**config.mk**
```make
export PLATFORM = ihp-sg13g2
export DESIGN_NAME = microwave_countdown_flat
export DESIGN_NICKNAME = d
export VERILOG_FILES = /design/src/rtl/microwave_countdown_if.sv /design/src/rtl/microwave_countdown.sv /design/src/flat_wrapper.sv
export SDC_FILE = /design/constraint.sdc
export NUM_CORES = 1
export LEC_CHECK = 0
export BUFFER_PORTS_ARGS = -buffer_cell sg13g2_buf_2
export CAP_MARGIN = 20
export CORE_ASPECT_RATIO = 1.4
export CORE_UTILIZATION = 35
export CTS_CLUSTER_DIAMETER = 120
export DETAILED_ROUTE_END_ITERATION = 10
export PLACE_DENSITY = 0.66
export SLEW_MARGIN = 20
export SYNTH_ARGS = -nofsm -noshare
export SYNTH_HDL_FRONTEND = slang
export SYNTH_SLANG_ARGS = --single-unit
```
**constraint.sdc**
```tcl
create_clock -name clk -period 2.3 [get_ports clk]
set_input_delay 0.345 -clock clk [delete_from_list [all_inputs] [get_ports clk]]
set_output_delay 0.345 -clock clk [all_outputs]
set_load 0.005 [all_outputs]
```
**src/rtl/microwave_countdown_if.sv**
```systemverilog
// Keypad/control inputs and BCD display/status outputs of the microwave countdown controller.
interface microwave_countdown_if;
  logic       tick_1hz;
  logic       digit_valid;
  logic [3:0] digit;
  logic       start;
  logic       stop;
  logic       door_open;
  logic [3:0] min_tens;
  logic [3:0] min_ones;
  logic [3:0] sec_tens;
  logic [3:0] sec_ones;
  logic       magnetron_on;
  logic       done;
  logic [2:0] state;

  modport master (
    output tick_1hz, digit_valid, digit, start, stop, door_open,
    input  min_tens, min_ones, sec_tens, sec_ones, magnetron_on, done, state
  );

  modport slave (
    input  tick_1hz, digit_valid, digit, start, stop, door_open,
    output min_tens, min_ones, sec_tens, sec_ones, magnetron_on, done, state
  );
endinterface

```
**src/rtl/microwave_countdown.sv**
```systemverilog
// Microwave cook-time entry (MM:SS BCD) and one-second countdown with pause/door interlock.
// Latency: one clk edge from sampled strobe to outputs; no backpressure, every strobe is acted on or dropped.
module microwave_countdown (
  input  logic                  clk,
  input  logic                  reset,
  microwave_countdown_if.slave  bus
);
  typedef enum logic [2:0] {
    IDLE  = 3'd0,
    ENTRY = 3'd1,
    COOK  = 3'd2,
    PAUSE = 3'd3,
    DONE  = 3'd4
  } state_t;

  state_t     state_q;
  logic [3:0] min_tens_q, min_ones_q, sec_tens_q, sec_ones_q;
  logic [3:0] dec_min_tens, dec_min_ones, dec_sec_tens, dec_sec_ones;
  logic       digit_ok;
  logic       time_zero;
  logic       dec_zero;

  assign digit_ok  = bus.digit_valid && (bus.digit <= 4'd9);
  assign time_zero = ({min_tens_q, min_ones_q, sec_tens_q, sec_ones_q} == 16'd0);
  assign dec_zero  = ({dec_min_tens, dec_min_ones, dec_sec_tens, dec_sec_ones} == 16'd0);

  // Seconds borrow from 0 to 5 (not 9) so entered 60-99 values still count down unchanged.
  always_comb begin
    dec_min_tens = min_tens_q;
    dec_min_ones = min_ones_q;
    dec_sec_tens = sec_tens_q;
    dec_sec_ones = sec_ones_q;
    if (sec_ones_q != 4'd0) begin
      dec_sec_ones = sec_ones_q - 4'd1;
    end else begin
      dec_sec_ones = 4'd9;
      if (sec_tens_q != 4'd0) begin
        dec_sec_tens = sec_tens_q - 4'd1;
      end else begin
        dec_sec_tens = 4'd5;
        if (min_ones_q != 4'd0) begin
          dec_min_ones = min_ones_q - 4'd1;
        end else begin
          dec_min_ones = 4'd9;
          dec_min_tens = min_tens_q - 4'd1;
        end
      end
    end
  end

  always_ff @(posedge clk) begin
    if (reset) begin
      state_q    <= IDLE;
      min_tens_q <= 4'd0;
      min_ones_q <= 4'd0;
      sec_tens_q <= 4'd0;
      sec_ones_q <= 4'd0;
    end else begin
      case (state_q)
        IDLE, ENTRY: begin
          // In IDLE the digits are zero, so a stop there is a no-op and start never applies.
          if (bus.stop && state_q == ENTRY) begin
            state_q    <= IDLE;
            min_tens_q <= 4'd0;
            min_ones_q <= 4'd0;
            sec_tens_q <= 4'd0;
            sec_ones_q <= 4'd0;
          end else if (bus.start && !bus.door_open && !time_zero && state_q == ENTRY) begin
            state_q <= COOK;
          end else if (digit_ok) begin
            state_q    <= ENTRY;
            min_tens_q <= min_ones_q;
            min_ones_q <= sec_tens_q;
            sec_tens_q <= sec_ones_q;
            sec_ones_q <= bus.digit;
          end
        end
        COOK: begin
          if (bus.stop || bus.door_open) begin
            state_q <= PAUSE;
          end else if (bus.tick_1hz) begin
            min_tens_q <= dec_min_tens;
            min_ones_q <= dec_min_ones;
            sec_tens_q <= dec_sec_tens;
            sec_ones_q <= dec_sec_ones;
            if (dec_zero) state_q <= DONE;
          end
        end
        PAUSE: begin
          if (bus.stop) begin
            state_q    <= IDLE;
            min_tens_q <= 4'd0;
            min_ones_q <= 4'd0;
            sec_tens_q <= 4'd0;
            sec_ones_q <= 4'd0;
          end else if (bus.start && !bus.door_open) begin
            state_q <= COOK;
          end
        end
        DONE: begin
          if (bus.stop) begin
            state_q    <= IDLE;
            min_tens_q <= 4'd0;
            min_ones_q <= 4'd0;
            sec_tens_q <= 4'd0;
            sec_ones_q <= 4'd0;
          end else if (digit_ok) begin
            state_q    <= ENTRY;
            min_tens_q <= 4'd0;
            min_ones_q <= 4'd0;
            sec_tens_q <= 4'd0;
            sec_ones_q <= bus.digit;
          end
        end
        default: begin
          state_q    <= IDLE;
          min_tens_q <= 4'd0;
          min_ones_q <= 4'd0;
          sec_tens_q <= 4'd0;
          sec_ones_q <= 4'd0;
        end
      endcase
    end
  end

  assign bus.min_tens     = min_tens_q;
  assign bus.min_ones     = min_ones_q;
  assign bus.sec_tens     = sec_tens_q;
  assign bus.sec_ones     = sec_ones_q;
  assign bus.state        = state_q;
  assign bus.magnetron_on = (state_q == COOK);
  assign bus.done         = (state_q == DONE);
endmodule

```
**src/flat_wrapper.sv**
```systemverilog
// flat-port wrapper written by rule: the top's interface ports become plain ports
module microwave_countdown_flat 
  (clk, reset, bus_tick_1hz, bus_digit_valid, bus_digit, bus_start, bus_stop, bus_door_open, bus_min_tens, bus_min_ones, bus_sec_tens, bus_sec_ones, bus_magnetron_on, bus_done, bus_state);
  microwave_countdown_if bus_i ();
  input  logic clk;
  input  logic reset;
  input wire logic [$bits(bus_i.tick_1hz)-1:0] bus_tick_1hz;
  input wire logic [$bits(bus_i.digit_valid)-1:0] bus_digit_valid;
  input wire logic [$bits(bus_i.digit)-1:0] bus_digit;
  input wire logic [$bits(bus_i.start)-1:0] bus_start;
  input wire logic [$bits(bus_i.stop)-1:0] bus_stop;
  input wire logic [$bits(bus_i.door_open)-1:0] bus_door_open;
  output wire logic [$bits(bus_i.min_tens)-1:0] bus_min_tens;
  output wire logic [$bits(bus_i.min_ones)-1:0] bus_min_ones;
  output wire logic [$bits(bus_i.sec_tens)-1:0] bus_sec_tens;
  output wire logic [$bits(bus_i.sec_ones)-1:0] bus_sec_ones;
  output wire logic [$bits(bus_i.magnetron_on)-1:0] bus_magnetron_on;
  output wire logic [$bits(bus_i.done)-1:0] bus_done;
  output wire logic [$bits(bus_i.state)-1:0] bus_state;
  assign bus_i.tick_1hz = bus_tick_1hz;
  assign bus_i.digit_valid = bus_digit_valid;
  assign bus_i.digit = bus_digit;
  assign bus_i.start = bus_start;
  assign bus_i.stop = bus_stop;
  assign bus_i.door_open = bus_door_open;
  assign bus_min_tens = bus_i.min_tens;
  assign bus_min_ones = bus_i.min_ones;
  assign bus_sec_tens = bus_i.sec_tens;
  assign bus_sec_ones = bus_i.sec_ones;
  assign bus_magnetron_on = bus_i.magnetron_on;
  assign bus_done = bus_i.done;
  assign bus_state = bus_i.state;
  microwave_countdown u_core (.clk(clk), .reset(reset), .bus(bus_i));
endmodule
```
**ihp-sg13g2_excerpts/config.mk**
```make
# Some lines of ihp-sg13g2/config.mk
# The design's config.mk overrides what is set with ?=.
export DONT_USE_CELLS += \
sg13g2_lgcp_1 \
sg13g2_sighold \
sg13g2_slgcp_1 \
sg13g2_dfrbp_2
export MIN_ROUTING_LAYER    ?= Metal2
export MAX_ROUTING_LAYER    ?= Metal5
```
**ihp-sg13g2_excerpts/tech.lef**
```lef
# Some lines of ihp-sg13g2/lef/sg13g2_tech.lef
LAYER Metal1
  TYPE ROUTING ;
  DIRECTION HORIZONTAL ;
  PITCH 0.42 ;
  WIDTH 0.16 ;
END Metal1
LAYER Metal2
  TYPE ROUTING ;
  DIRECTION VERTICAL ;
  PITCH 0.48 ;
  WIDTH 0.20 ;
END Metal2
LAYER Metal3
  TYPE ROUTING ;
  DIRECTION HORIZONTAL ;
  PITCH 0.42 ;
  WIDTH 0.20 ;
END Metal3
LAYER Metal4
  TYPE ROUTING ;
  DIRECTION VERTICAL ;
  PITCH 0.48 ;
  WIDTH 0.20 ;
END Metal4
LAYER Metal5
  TYPE ROUTING ;
  DIRECTION HORIZONTAL ;
  PITCH 0.42 ;
  WIDTH 0.20 ;
END Metal5
# Some lines of ihp-sg13g2/lef/sg13g2_stdcell.lef
SITE CoreSite
  CLASS CORE ;
  SIZE 0.48 BY 3.78 ;
END CoreSite
```
**ihp-sg13g2_excerpts/setRC.tcl**
```tcl
# Some lines of ihp-sg13g2/setRC.tcl
# kohm/um and pF/um, for estimates until the routed wires are extracted.
set_layer_rc -layer Metal2 -resistance 2.53519E-03 -capacitance 1.69121E-04
set_layer_rc -layer Metal3 -resistance 1.54329E-03 -capacitance 1.82832E-04
set_layer_rc -layer Metal4 -resistance 6.31424E-04 -capacitance 1.66454E-04
set_layer_rc -layer Metal5 -resistance 6.84051E-04 -capacitance 8.57431E-05
set_wire_rc -signal -resistance 2.07259E-03 -capacitance 1.73072E-04
set_wire_rc -clock -resistance 2.48603E-03 -capacitance 1.44812E-04
```
**ihp-sg13g2_excerpts/cells.lib**
```liberty
/* An excerpt, not the whole library; the values are those that the flow read. It holds, for a
   selection of cell families, the type with the most instances after synthesis (run 1). It also
   covers part of the worst setup path after layout (run 1). Delay tables are given for some arcs of
   that path, cut to the rows and columns near its slews and loads. Everything else is left out. */
/* ihp-sg13g2/lib/sg13g2_stdcell_typ_1p20V_25C.lib */
library (sg13g2_stdcell_typ_1p20V_25C) {
  delay_model : table_lookup;
  capacitive_load_unit (1,pf);
  leakage_power_unit : "1pW";
  time_unit : "1ns";
  voltage_unit : "1V";
  nom_temperature : 25;
  nom_voltage : 1.2;
  operating_conditions (sg13g2_stdcell_typ_1p20V_25C) {
    process : 1;
    temperature : 25;
    voltage : 1.2;
  }
  lu_table_template (TIMING_DELAY_7x7ds1) {
    variable_1 : input_net_transition;
    variable_2 : total_output_net_capacitance;
  }
  cell (sg13g2_a21oi_1) {
    area : 9.072;
    cell_leakage_power : 114.477;
    pin (Y) {
      direction : "output";
      function : "!((A1*A2)+B1)";
      timing () {
        related_pin : "A2";
        timing_sense : negative_unate;
        timing_type : combinational;
        cell_rise (TIMING_DELAY_7x7ds1) {
          index_1 ("0.0186, 0.0966, 0.174");
          index_2 ("0.001, 0.0234, 0.039");
          values ( \
            "0.0549455, 0.186451, 0.276798", \
            "0.0831245, 0.219637, 0.310125", \
            "0.100136, 0.247476, 0.338835" \
          );
        }
      }
    }
    pin (A1) {
      direction : "input";
      capacitance : 0.00301392;
    }
    pin (A2) {
      direction : "input";
      capacitance : 0.00304949;
    }
    pin (B1) {
      direction : "input";
      capacitance : 0.00287829;
    }
  }
  cell (sg13g2_and2_2) {
    area : 10.8864;
    pin (X) {
      direction : "output";
      function : "(A*B)";
      timing () {
        related_pin : "A";
        timing_sense : positive_unate;
        timing_type : combinational;
        cell_rise (TIMING_DELAY_7x7ds1) {
          index_1 ("0.0186, 0.0966");
          index_2 ("0.001, 0.0468");
          values ( \
            "0.0820807, 0.159907", \
            "0.118442, 0.19711" \
          );
        }
      }
    }
    pin (A) {
      direction : "input";
      capacitance : 0.00253864;
    }
    pin (B) {
      direction : "input";
      capacitance : 0.00255322;
    }
  }
  cell (sg13g2_buf_1) {
    area : 7.2576;
    pin (X) {
      direction : "output";
      function : "A";
      timing () {
        related_pin : "A";
        timing_sense : positive_unate;
        timing_type : combinational;
        cell_rise (TIMING_DELAY_7x7ds1) {
          index_1 ("0.0186, 0.0966");
          index_2 ("0.039, 0.0648, 0.108");
          values ( \
            "0.158891, 0.230819, 0.350969", \
            "0.192875, 0.26469, 0.385024" \
          );
        }
      }
    }
    pin (A) {
      direction : "input";
      capacitance : 0.00226339;
    }
  }
  cell (sg13g2_dfrbpq_1) {
    area : 48.9888;
    cell_leakage_power : 510.516;
    pin (Q) {
      direction : "output";
      function : "IQ";
      timing () {
        related_pin : "CLK";
        timing_sense : non_unate;
        timing_type : rising_edge;
        cell_fall (TIMING_DELAY_7x7ds1) {
          index_1 ("0.0186, 0.0966, 0.174");
          index_2 ("0.0234, 0.039, 0.0648");
          values ( \
            "0.209118, 0.243731, 0.300859", \
            "0.246853, 0.281603, 0.338701", \
            "0.272107, 0.306819, 0.363899" \
          );
        }
      }
    }
    pin (CLK) {
      direction : "input";
      capacitance : 0.00276968;
    }
    pin (D) {
      direction : "input";
      capacitance : 0.00141962;
    }
    pin (RESET_B) {
      direction : "input";
      capacitance : 0.00508666;
    }
    ff (IQ,IQN) {
      clear : "RESET_B'";
      clocked_on : "CLK";
      next_state : "D";
    }
  }
  cell (sg13g2_nand2b_1) {
    area : 9.072;
    pin (Y) {
      direction : "output";
      function : "!(!A_N*B)";
      timing () {
        related_pin : "B";
        timing_sense : negative_unate;
        timing_type : combinational;
        cell_fall (TIMING_DELAY_7x7ds1) {
          index_1 ("0.174, 0.3294, 0.6408");
          index_2 ("0.001, 0.0234, 0.039");
          values ( \
            "0.0754259, 0.198831, 0.266945", \
            "0.0940075, 0.24977, 0.326231", \
            "0.118875, 0.329258, 0.423382" \
          );
        }
      }
    }
    pin (A_N) {
      direction : "input";
      capacitance : 0.00224218;
    }
    pin (B) {
      direction : "input";
      capacitance : 0.00302537;
    }
  }
  cell (sg13g2_nor2_1) {
    area : 7.2576;
    cell_leakage_power : 82.9235;
    pin (Y) {
      direction : "output";
      function : "!(A+B)";
    }
    pin (A) {
      direction : "input";
      capacitance : 0.00304068;
    }
    pin (B) {
      direction : "input";
      capacitance : 0.00291906;
    }
  }
  cell (sg13g2_nor4_2) {
    area : 21.7728;
    pin (Y) {
      direction : "output";
      function : "!(A+B+C+D)";
      timing () {
        related_pin : "B";
        timing_sense : negative_unate;
        timing_type : combinational;
        cell_rise (TIMING_DELAY_7x7ds1) {
          index_1 ("0.0186, 0.0966");
          index_2 ("0.001, 0.0468");
          values ( \
            "0.106402, 0.381209", \
            "0.131772, 0.407908" \
          );
        }
      }
    }
    pin (A) {
      direction : "input";
      capacitance : 0.00575888;
    }
    pin (B) {
      direction : "input";
      capacitance : 0.00571716;
    }
    pin (C) {
      direction : "input";
      capacitance : 0.00567206;
    }
    pin (D) {
      direction : "input";
      capacitance : 0.00553397;
    }
  }
  cell (sg13g2_o21ai_1) {
    area : 9.072;
    cell_leakage_power : 126.64;
    pin (Y) {
      direction : "output";
      function : "!((A1+A2)*B1)";
    }
    pin (A1) {
      direction : "input";
      capacitance : 0.00337155;
    }
    pin (A2) {
      direction : "input";
      capacitance : 0.0033406;
    }
    pin (B1) {
      direction : "input";
      capacitance : 0.00320963;
    }
  }
}
```
# Use of the excerpt's cells after synthesis (run 1)
# synth_cell_usage
lib_cell,n,area_um2
a21oi_1,24,217.7
o21ai_1,20,181.4
dfrbpq_1,19,930.8
nor2_1,19,137.9
nand2b_1,9,81.6
buf_1,4,29.0
nor4_2,2,43.5
and2_2,1,10.9
types not in the excerpt (30),88,966.8
all cells,186,2599.8

# Slew, load and delay along the final worst setup path (run 1)
# With extracted wires. A load is pins plus wire; the timer also models wire resistance, so a delay can differ from the table's value at that load.
# layout_launch
kind,flip-flop to flip-flop
launch_clock_arrival_ns,0.1820
# layout_path_arcs
lib_cell,arc,edges,wire_delay_in_ns,input_slew_ns,fanout,load_pF,cell_delay_ns,out_arrival_ns
dfrbpq_1,CLK -> Q,rise -> fall,0.0000,0.0378,6,0.0302,0.2333,0.4153
or3_1,B -> X,fall -> fall,0.0003,0.0982,3,0.0182,0.2146,0.6302
nor4_2,B -> Y,fall -> rise,0.0002,0.0817,3,0.0154,0.2136,0.8440
a21o_2,A2 -> X,rise -> rise,0.0002,0.1852,5,0.0212,0.1875,1.0318
and2_2,A -> X,rise -> rise,0.0002,0.0606,5,0.0216,0.1368,1.1687
buf_1,A -> X,rise -> rise,0.0002,0.0612,8,0.0469,0.1990,1.3679
nand2b_1,B -> Y,rise -> fall,0.0004,0.1956,1,0.0045,0.0978,1.4661
a21oi_1,A2 -> Y,fall -> rise,0.0000,0.0585,1,0.0034,0.0838,1.5500
# layout_path_end
arrival_ns,1.5500
t_required_ns,2.3574
setup_slack_ns,0.8074

==> impl_metrics.env, run 1 <==
export IMPL_status="finished, final reports clean"
export IMPL_metal2Wirelength_mm=3.065
export IMPL_cp_slowest_cell="dfrbpq_1"
export IMPL_crit_family="simple AND/OR/NAND/NOR gates"
export IMPL_max_freq_mhz=670.0
export IMPL_min_path_type="in2reg"
export IMPL_synth_seq_cells=19
export IMPL_combPwrFrac_pct=22.7
export IMPL_r2r_slack_ps=810
export IMPL_hpwl_mm=4.476
export IMPL_tap_cells=0
export IMPL_yosys_warnings=1
export IMPL_cp_data_required_time_ps=2360
export IMPL_synthTopCellsByArea="dfrbpq_1, a21oi_1, o21ai_1"
export IMPL_worstPathCellList="or3_1 -> nor4_2 -> a21o_2 -> and2_2 -> buf_1 -> nand2b_1 -> a21oi_1"
export IMPL_cts_tree="done"
export IMPL_cts_num_sinks=19
export IMPL_powerDensity_mw_per_mm2=272.6
export IMPL_maxCapViolCount=0
export IMPL_netlist_cell_type_count=38
export IMPL_final_cells=245
export IMPL_tightest_slew_ps=280.7
export IMPL_total_leakage_power_nw=258.0
export IMPL_insertion_delay_ps=180
export IMPL_viasPerCell=6.212
export IMPL_first_pass_iters=4
export IMPL_worst_setup_path_end_kind="flip-flop"
export IMPL_holdBufCountCts=0
export IMPL_wl_per_cell_um=22.79
export IMPL_r2r_end="u_core.bus.min_ones[1]$_SDFFE_PP0P_"
export IMPL_ant_nets=0
export IMPL_synthCells=186
export IMPL_postCtsSetupBuffers=0
export IMPL_start_util_pct=36.50
export IMPL_critPathBufInv=1
export IMPL_p_sw_share_pct=24.01
export IMPL_internal_power_w=0.0006372
export IMPL_coreArea_mm2=0.007123
export IMPL_grt_pass1_wl_mm=9.151
export IMPL_cp_max_fo=8
export IMPL_n_fill_cell=489
export IMPL_ios=32
export IMPL_fin_crit_sh_pct=64.90
export IMPL_drc=0
export IMPL_synth_top_area_share_pct=35.80
export IMPL_drv_slew=0
export IMPL_cts_inserted_buffers=5
export IMPL_clockBufferDepth=2
export IMPL_finalClockSkew_ps=2.310
export IMPL_routed_wl_mm=5.584
export IMPL_num_vias=1522
export IMPL_rsz0062_at_grt="false"
export IMPL_grt_max_degree=9
export IMPL_port_buffer_count=31
export IMPL_grt_overflow=0
export IMPL_period_needed_ps=1493
export IMPL_synth_avg_cell_area_um2=13.98
export IMPL_antenna_found_initial=0
export IMPL_drv_fanout=0
export IMPL_synth_area_mm2=0.002600
export IMPL_hold_start="reset"
export IMPL_reg2reg_depth=7
export IMPL_crit_arrival_ps=1550
export IMPL_clockPowerShare_pct=18.3
export IMPL_htreeDepth=2
export IMPL_drt_iter0_drc=140
export IMPL_min_path_cells=2
export IMPL_final_hold_viol_count=0
export IMPL_setup_viol=0
export IMPL_synthToLayoutAreaGrowth_pct=18.35
export IMPL_final_nets=257
export IMPL_vdd_drop_max_uv=1061
export IMPL_drive_gt1_share_pct=21.22
export IMPL_grt_pass1_vias=1537
export IMPL_start_kind="flip-flop"
export IMPL_die_area_mm2=0.01477
export IMPL_clk_pin_slew_ps=40
export IMPL_cpPeakStageDelay_ps=230
export IMPL_final_setup_tns_ps=0
export IMPL_fp_row_count=26
export IMPL_yosysTopAreaCell="dfrbpq_1"
export IMPL_cts_resized=0
export IMPL_die_w_um=107.8
export IMPL_power_switching_w=0.0002014
export IMPL_diodes=0
export IMPL_p_seq_share_pct=59.0
export IMPL_p_total_w=0.0008389
export IMPL_crit_type="reg2reg"
export IMPL_metal4_length_um=199
export IMPL_place_inst=239
export IMPL_grt_use_total_pct=5.382
export IMPL_ys_seq_area_share_pct=35.80
export IMPL_ys_flop_type="dfrbpq_1"
export IMPL_wl_metal3_mm=2.319
export IMPL_cts_root_buf="buf_4"
export IMPL_place_gp_congestion=0.5244
export IMPL_timing_rr_start="u_core.bus.sec_tens[3]$_SDFFE_PP0P_"
export IMPL_hold_end="u_core.bus.sec_ones[3]$_SDFFE_PP0P_"
export IMPL_fp_dieH_um=137.0
export IMPL_slew_headroom_pct=88.80
[per-stage QoR]
stage	setup WS (ps)	cell area [um^2]	hold WS, ps	utilization (%)
2_1_floorplan	1101	2731	301.6	-
3_3_place_gp	802.3	2999	330.4	42.10
3_5_place_dp	784.1	2999	320.5	42.10
4_1_cts	801.2	3077	292.0	43.20
5_1_grt	705.8	3077	294.4	43.20
6_report	807.4	3077	295.8	43.20
[cell usage after synthesis (2+ instances only)]
library cell and instances:
nand2b_2 2, inv_1 11, buf_8 2, a22oi_1 7, a21o_1 3, nor3_1 11
dfrbpq_1 19, and3_1 2, a21oi_1 24, nor4_2 2, o21ai_1 20, nor3_2 5
buf_1 4, nor2b_1 6, nand2_2 2, nor4_1 2, nand2_1 6, mux2_1 2
a221oi_1 6, nand4_1 4, nor2_1 19, and2_1 2, or3_1 2, nand2b_1 9
[kinds of logic (layout without fill, tap and decap cells)]
family | Yosys count | count (layout) | share of synthesized area (%)
DFF | 19 | 19 | 35.80
other | 1 | 19 | 0.2792
buffers and inverters | 19 | 60 | 6.142
muxes | 2 | 2 | 1.396
and+or+nand+nor | 82 | 82 | 31.62
xor gates and xnor gates | 2 | 2 | 1.117
AOI/OAI and AO/OA | 61 | 61 | 23.65
[layout by cell type, fill, tap and decap left out, types with 9 or more instances in the layout]
cell type / netlist / layout
a21oi_1: 24 / 24
buf_1: 4 / 12
buf_2: 1 / 31
dfrbpq_1: 19 / 19
inv_1: 11 / 12
nand2b_1: 9 / 9
nor2_1: 19 / 19
nor3_1: 11 / 11
o21ai_1: 20 / 20
tiehi: 1 / 19
[registers in the layout (all words and copies together), names as in the netlist]
| signal | count |
|---|---|
| u_core.bus.state | 3 |
| u_core.bus.min_ones | 4 |
| u_core.bus.sec_tens | 4 |
| u_core.bus.min_tens | 4 |
| u_core.bus.sec_ones | 4 |
[worst max-delay path by stage]
stage                                                    from                                   to  cells after the start  slack (ps)
after global placement                               bus_stop  u_core.bus.min_tens[0]$_SDFFE_PP0P_                      8         800
final                     u_core.bus.sec_tens[3]$_SDFFE_PP0P_  u_core.bus.min_ones[1]$_SDFFE_PP0P_                      7         810
after global routing      u_core.bus.sec_tens[3]$_SDFFE_PP0P_  u_core.bus.min_tens[3]$_SDFFE_PP0P_                      7         710
after detailed placement                             bus_stop  u_core.bus.min_tens[3]$_SDFFE_PP0P_                      8         780
after floorplan           u_core.bus.sec_tens[1]$_SDFFE_PP0P_  u_core.bus.sec_tens[2]$_SDFFE_PP0P_                      7        1100
after CTS                    u_core.bus.state[1]$_SDFFE_PP0P_                     bus_magnetron_on                      5         800
[power groups by stage]
stage	combinational [W]	clock, W	sequential (W)
floorplan	0.000141	0	0.000496
global placement	0.000187	0	0.000500
detailed placement	0.000188	0	0.000500
CTS	0.000189	0.000162	0.000495
global route	0.000211	0.000176	0.000498
finish	0.000190	0.000154	0.000495
[metal layers]
metal | vias up | share of wire (%) | global-route usage, %
Metal1 | 786 | - | -
Metal2 | 696 | 55 | 13.84
Metal3 | 40 | 42 | 8.053
Metal4 | 0 | 3.6 | 0.09208
Metal5 | - | 0 | 0
[area by class of cell]
| class | count | area [um^2] | area share, % |
|---|---|---|---|
| sequential | 19 | 930.8 | 30.25 |
| clock inverter | 1 | 5.443 | 0.1769 |
| inverter | 11 | 59.88 | 1.946 |
| tie | 19 | 137.9 | 4.481 |
| clock buffer | 5 | 72.58 | 2.358 |
| multi-input combinational | 147 | 1502 | 48.82 |
| timing repair buffer | 43 | 368.3 | 11.97 |
No activity file was read; power rests on OpenSTA's default activity.
==> run 2, diff against run 1 <==
- PLACE_DENSITY: 0.66 -> 0.68
- clock period: 2.3 -> 1.2 ns (I/O delays scaled with it)
==> run 2 against run 1 <==
Net effect:
- the run now ends with setup timing unresolved
- register-to-register slack lost 860 ps
- routed wire length grew 22%
- clock power grew 100%
- non-clock buffer count grew 56
- die area is the same
- first-iteration DRC count grew 21%
- critical path type unchanged
- largest power group unchanged
==> impl_metrics.env, run 2 (synthesis results as in run 1) <==
export IMPL_cpPeakStageDelay_ps=180
export IMPL_worstPathCellList="or3_1 -> buf_2 -> or2_2 -> nor3_2 -> buf_2 -> a22oi_1 -> nand2b_1 -> a21oi_1"
export IMPL_hpwl_mm=5.108
export IMPL_place_inst=271
export IMPL_min_path_type="in2reg"
export IMPL_num_vias=1797
export IMPL_final_hold_viol_count=0
export IMPL_slew_headroom_pct=91.45
export IMPL_period_needed_ps=1252
export IMPL_drv_fanout=0
export IMPL_vdd_drop_max_uv=1864
export IMPL_crit_type="reg2reg"
export IMPL_finalClockSkew_ps=5.381
export IMPL_die_w_um=107.8
export IMPL_finalCoreUtilization_pct=51.53
export IMPL_critPathBufInv=2
export IMPL_fp_row_count=26
export IMPL_min_path_cells=2
export IMPL_fin_crit_sh_pct=104.3
export IMPL_synthToLayoutAreaGrowth_pct=41.17
export IMPL_port_buffer_count=31
export IMPL_rsz0062_at_grt="true"
export IMPL_wl_metal3_mm=2.541
export IMPL_wl_per_cell_um=22.67
export IMPL_cp_data_required_time_ps=1260
export IMPL_clk_pin_slew_ps=40
export IMPL_r2r_slack_ps=-50
export IMPL_worst_setup_path_end_kind="flip-flop"
export IMPL_hold_start="reset"
export IMPL_crit_arrival_ps=1320
export IMPL_htreeDepth=2
export IMPL_r2r_end="u_core.bus.min_tens[0]$_SDFFE_PP0P_"
export IMPL_cp_max_fo=5
export IMPL_p_seq_share_pct=51.9
export IMPL_metal4_length_um=483
export IMPL_viasPerCell=5.970
export IMPL_setup_viol=6
export IMPL_combPwrFrac_pct=30.8
export IMPL_grt_max_degree=9
export IMPL_grt_pass1_wl_mm=10.48
export IMPL_grt_use_total_pct=6.325
export IMPL_cpMostUsedCell="buf_2"
export IMPL_internal_power_w=0.001328
export IMPL_routed_wl_mm=6.825
export IMPL_diodes=0
export IMPL_p_sw_share_pct=25.87
export IMPL_max_freq_mhz=799.0
export IMPL_tightest_slew_ps=214.3
export IMPL_drive_gt1_share_pct=27.57
export IMPL_powerDensity_mw_per_mm2=488.3
export IMPL_whs_ps=148.4
export IMPL_cts_root_buf="buf_4"
export IMPL_hold_end="u_core.bus.sec_ones[2]$_SDFFE_PP0P_"
export IMPL_setup_slack_ps=-51.51
export IMPL_cts_inserted_buffers=5
export IMPL_antenna_found_initial=0
export IMPL_violations="setup timing"
export IMPL_drt_iter0_drc=169
export IMPL_final_setup_tns_ps=-171.2
export IMPL_timing_rr_start="u_core.bus.sec_tens[3]$_SDFFE_PP0P_"
export IMPL_power_switching_w=0.0004637
export IMPL_pre_cts_slack_ps=-38.22
export IMPL_coreArea_mm2=0.007123
export IMPL_start_kind="flip-flop"
export IMPL_metal2Wirelength_mm=3.800
export IMPL_ios=32
export IMPL_cts_tree="done"
export IMPL_ant_nets=0
export IMPL_start_util_pct=36.50
export IMPL_clockPowerShare_pct=17.3
export IMPL_holdBufCountCts=0
export IMPL_final_nets=313
export IMPL_total_leakage_power_nw=227.0
export IMPL_crit_family="simple AND/OR/NAND/NOR gates"
export IMPL_layout_commonest_cell="buf_1"
export IMPL_place_gp_congestion=0.5405
export IMPL_drv_slew=0
export IMPL_clockBufferDepth=2
export IMPL_drc=0
export IMPL_grt_pass1_vias=1669
export IMPL_cp_slowest_cell="dfrbpq_1"
export IMPL_final_cell_mix="buf_1, buf_2, o21ai_1"
export IMPL_maxCapViolCount=0
export IMPL_insertion_delay_ps=190
export IMPL_final_cells=301
export IMPL_tap_cells=0
export IMPL_cts_num_sinks=19
export IMPL_die_area_mm2=0.01477
export IMPL_grt_overflow=0
export IMPL_reg2reg_depth=8
export IMPL_fp_dieH_um=137.0
export IMPL_status="finished with violations"
export IMPL_first_pass_iters=4
[run 2: cell type report]
type	count	area [um^2]
Fill cell	472	3453
Multi-Input combinational cell	147	1586
Sequential cell	19	936.2
Timing Repair Buffer	99	867.3
Tie cell	19	137.9
Clock buffer	5	72.58
Inverter	11	65.32
Clock inverter	1	5.443
[run 2: worst max-delay path by stage]
stage	from	end	cells past startpoint
after floorplan	u_core.bus.sec_tens[1]$_SDFFE_PP0P_	u_core.bus.sec_tens[2]$_SDFFE_PP0P_	7
after global placement	u_core.bus.sec_tens[3]$_SDFFE_PP0P_	u_core.bus.state[2]$_SDFFE_PP0P_	7
after detailed placement	u_core.bus.min_tens[1]$_SDFFE_PP0P_	u_core.bus.state[2]$_SDFFE_PP0P_	7
after CTS	u_core.bus.sec_tens[3]$_SDFFE_PP0P_	u_core.bus.min_tens[0]$_SDFFE_PP0P_	8
after global routing	u_core.bus.sec_tens[3]$_SDFFE_PP0P_	u_core.bus.min_tens[0]$_SDFFE_PP0P_	8
final	u_core.bus.sec_tens[3]$_SDFFE_PP0P_	u_core.bus.min_tens[0]$_SDFFE_PP0P_	8
[run 2: timing repair]
item	4_1_cts	5_1_grt
gates cloned	0	0
hold endpoints to repair	0	0
pin swaps	6	19
setup buffers	10	14
endpoints found under the setup margin	8	19
gates resized for setup	6	20
[run 2: through the flow]
stage | power, W | area (um^2)
finish | 0.001792 | 3671
global route | 0.001878 | 3671
CTS | 0.001720 | 3460
detailed placement | 0.001392 | 3295
global placement | 0.001385 | 3295
floorplan | 0.001222 | 2731
[run 2: power by group through the flow]
stage,clock network [W],registers (W),logic (W)
after CTS,0.000320,0.000929,0.000471
after global placement,0,0.000937,0.000449
after global routing,0.000343,0.000934,0.000601
after floorplan,0,0.000951,0.000271
after detailed placement,0,0.000939,0.000453
final,0.000310,0.000930,0.000553
[run 2: layer usage]
layer	track usage, %	part of all wire, %	vias up
Metal1	-	-	898
Metal2	17.59	56	804
Metal3	8.461	37	95
Metal4	0	7.1	0
Metal5	0	0	-
==> run 3, diff against run 2 <==
- CORE_ASPECT_RATIO: 1.4 -> not set
- CORE_UTILIZATION: 35 -> 51
- PLACE_DENSITY: 0.68 -> 0.89
==> run 3 against run 2 <==
Net effect:
- the flow still finishes with violations (setup timing)
- critical path depth decreased by 1
- design area decreased by 5.0%
- cell count decreased by 7.0%
- power decreased by 5.2%
- worst setup slack improved by 27 ps
- critical path type unchanged
- critical endpoint is now u_core.bus.state[2]$_SDFFE_PP0P_
- highest routed layer is now Metal5
==> impl_metrics.env, run 3 (synthesis results as in run 1) <==
export IMPL_status="finished with violations"
export IMPL_violations="setup timing"
export IMPL_worst_setup_path_end_kind="flip-flop"
export IMPL_grt_overflow=0
export IMPL_drv_slew=0
export IMPL_antenna_found_initial=0
export IMPL_grt_use_total_pct=7.457
export IMPL_timing_rr_start="u_core.bus.sec_tens[1]$_SDFFE_PP0P_"
export IMPL_cts_num_sinks=19
export IMPL_crit_arrival_ps=1270
export IMPL_internal_power_w=0.001286
export IMPL_holdBufCountCts=0
export IMPL_rsz0062_at_grt="true"
export IMPL_cp_slowest_cell="or3_1"
export IMPL_ant_nets=0
export IMPL_setup_viol=3
export IMPL_combPwrFrac_pct=28.4
export IMPL_routed_wl_mm=5.861
export IMPL_clk_pin_slew_ps=40
export IMPL_fp_dieH_um=106.4
export IMPL_place_inst=266
export IMPL_powerDensity_mw_per_mm2=487.0
export IMPL_cp_data_required_time_ps=1250
export IMPL_diodes=0
export IMPL_power_switching_w=0.0004127
export IMPL_cpMostUsedCell="nor4_2"
export IMPL_tap_cells=0
export IMPL_crit_start="u_core.bus.sec_tens[1]$_SDFFE_PP0P_"
export IMPL_place_gp_congestion=0.5001
export IMPL_finalClockSkew_ps=2.176
export IMPL_metal4_length_um=467
export IMPL_grt_max_degree=9
export IMPL_period_needed_ps=1224
export IMPL_total_leakage_power_nw=104.8
export IMPL_cp_max_fo=3
export IMPL_ios=32
export IMPL_max_freq_mhz=816.8
export IMPL_htreeDepth=2
export IMPL_viasPerCell=5.943
export IMPL_p_total_w=0.001698
export IMPL_vdd_drop_max_uv=5907
export IMPL_die_area_mm2=0.01132
export IMPL_wl_per_cell_um=20.93
export IMPL_layout_commonest_cell="buf_1"
export IMPL_clockPowerShare_pct=17.0
export IMPL_fin_crit_sh_pct=102.0
export IMPL_p_seq_share_pct=54.6
export IMPL_fp_row_count=18
export IMPL_final_nets=292
export IMPL_drt_iter0_drc=145
export IMPL_final_cell_mix="buf_1, buf_2, o21ai_1"
export IMPL_drive_gt1_share_pct=26.07
export IMPL_crit_type="reg2reg"
export IMPL_coreArea_mm2=0.004834
export IMPL_start_kind="flip-flop"
export IMPL_wl_metal3_mm=2.309
export IMPL_final_cells=280
export IMPL_start_util_pct=53.79
export IMPL_synthToLayoutAreaGrowth_pct=34.12
export IMPL_min_path_type="in2reg"
export IMPL_p_sw_share_pct=24.30
export IMPL_hpwl_mm=4.675
export IMPL_cts_root_buf="buf_4"
export IMPL_maxCapViolCount=0
export IMPL_metal2Wirelength_mm=3.065
export IMPL_slew_headroom_pct=89.69
export IMPL_pre_cts_slack_ps=-39.08
export IMPL_whs_ps=176.2
export IMPL_num_vias=1664
export IMPL_final_hold_viol_count=0
export IMPL_setup_slack_ps=-24.23
export IMPL_cts_inserted_buffers=5
export IMPL_first_pass_iters=4
export IMPL_drc=0
export IMPL_insertion_delay_ps=190
export IMPL_worstPathCellList="or3_1 -> nor4_2 -> buf_1 -> nand4_1 -> nor3_2 -> a21oi_1 -> nor4_2"
export IMPL_hold_start="reset"
export IMPL_port_buffer_count=31
export IMPL_die_w_um=106.4
export IMPL_cpPeakStageDelay_ps=190
export IMPL_drv_fanout=0
export IMPL_grt_pass1_vias=1628
export IMPL_cts_tree="done"
export IMPL_critPathBufInv=1
export IMPL_grt_pass1_wl_mm=9.374
export IMPL_clockBufferDepth=2
export IMPL_tightest_slew_ps=258.6
export IMPL_crit_family="simple AND/OR/NAND/NOR gates"
[run 3: power groups by stage]
stage          Combinational, W  Sequential [W]  Clock [W]
4_1_cts                0.000464        0.000927   0.000296
3_5_place_dp           0.000437        0.000936          0
5_1_grt                0.000530        0.000930   0.000325
2_1_floorplan          0.000271        0.000951          0
6_report               0.000482        0.000927   0.000289
3_3_place_gp           0.000429        0.000935          0
[run 3: final cells by class]
| cell class | count | area (um^2) |
|---|---|---|
| clock inverters | 1 | 5.443 |
| multi-input cells | 147 | 1588 |
| fillers | 233 | 1346 |
| tie cells | 19 | 137.9 |
| clock buffers | 5 | 72.58 |
| flip-flops and latches | 19 | 932.6 |
| repair buffers | 78 | 689.5 |
| inverters | 11 | 61.69 |
[run 3: worst paths after layout]
path | endpoint | cells past startpoint | slack, ps
worst min-delay path | u_core.bus.state[0]$_SDFFE_PP0P_ | 2 | 180
worst max register to register | u_core.bus.state[2]$_SDFFE_PP0P_ | 7 | -20
worst min register to register | u_core.bus.min_tens[3]$_SDFFE_PP0P_ | 2 | 370
worst max-delay path | u_core.bus.state[2]$_SDFFE_PP0P_ | 7 | -20
[run 3: layer usage]
layer / global-route usage, % / vias up / part of all wire [%]
Metal5: 0 / - / 0.29
Metal2: 19.84 / 688 / 52
Metal4: 0.3474 / 6 / 8.0
Metal3: 10.80 / 114 / 39
Metal1: - / 856 / -
[run 3: per-stage QoR]
stage	utilization, %	setup TNS, ps	cell area [um^2]
floorplan	-	0	2731
global placement	67.15	0	3246
detailed placement	67.15	-72.63	3246
CTS	70.50	-81.79	3407
global route	72.15	-874.3	3487
finish	72.15	-36.73	3487
[run 3: what timing repair did]
item | CTS | global route
gates resized for setup | 6 | 12
setup buffers | 6 | 2
pin swaps | 2 | 11
endpoints found under the setup margin | 8 | 18
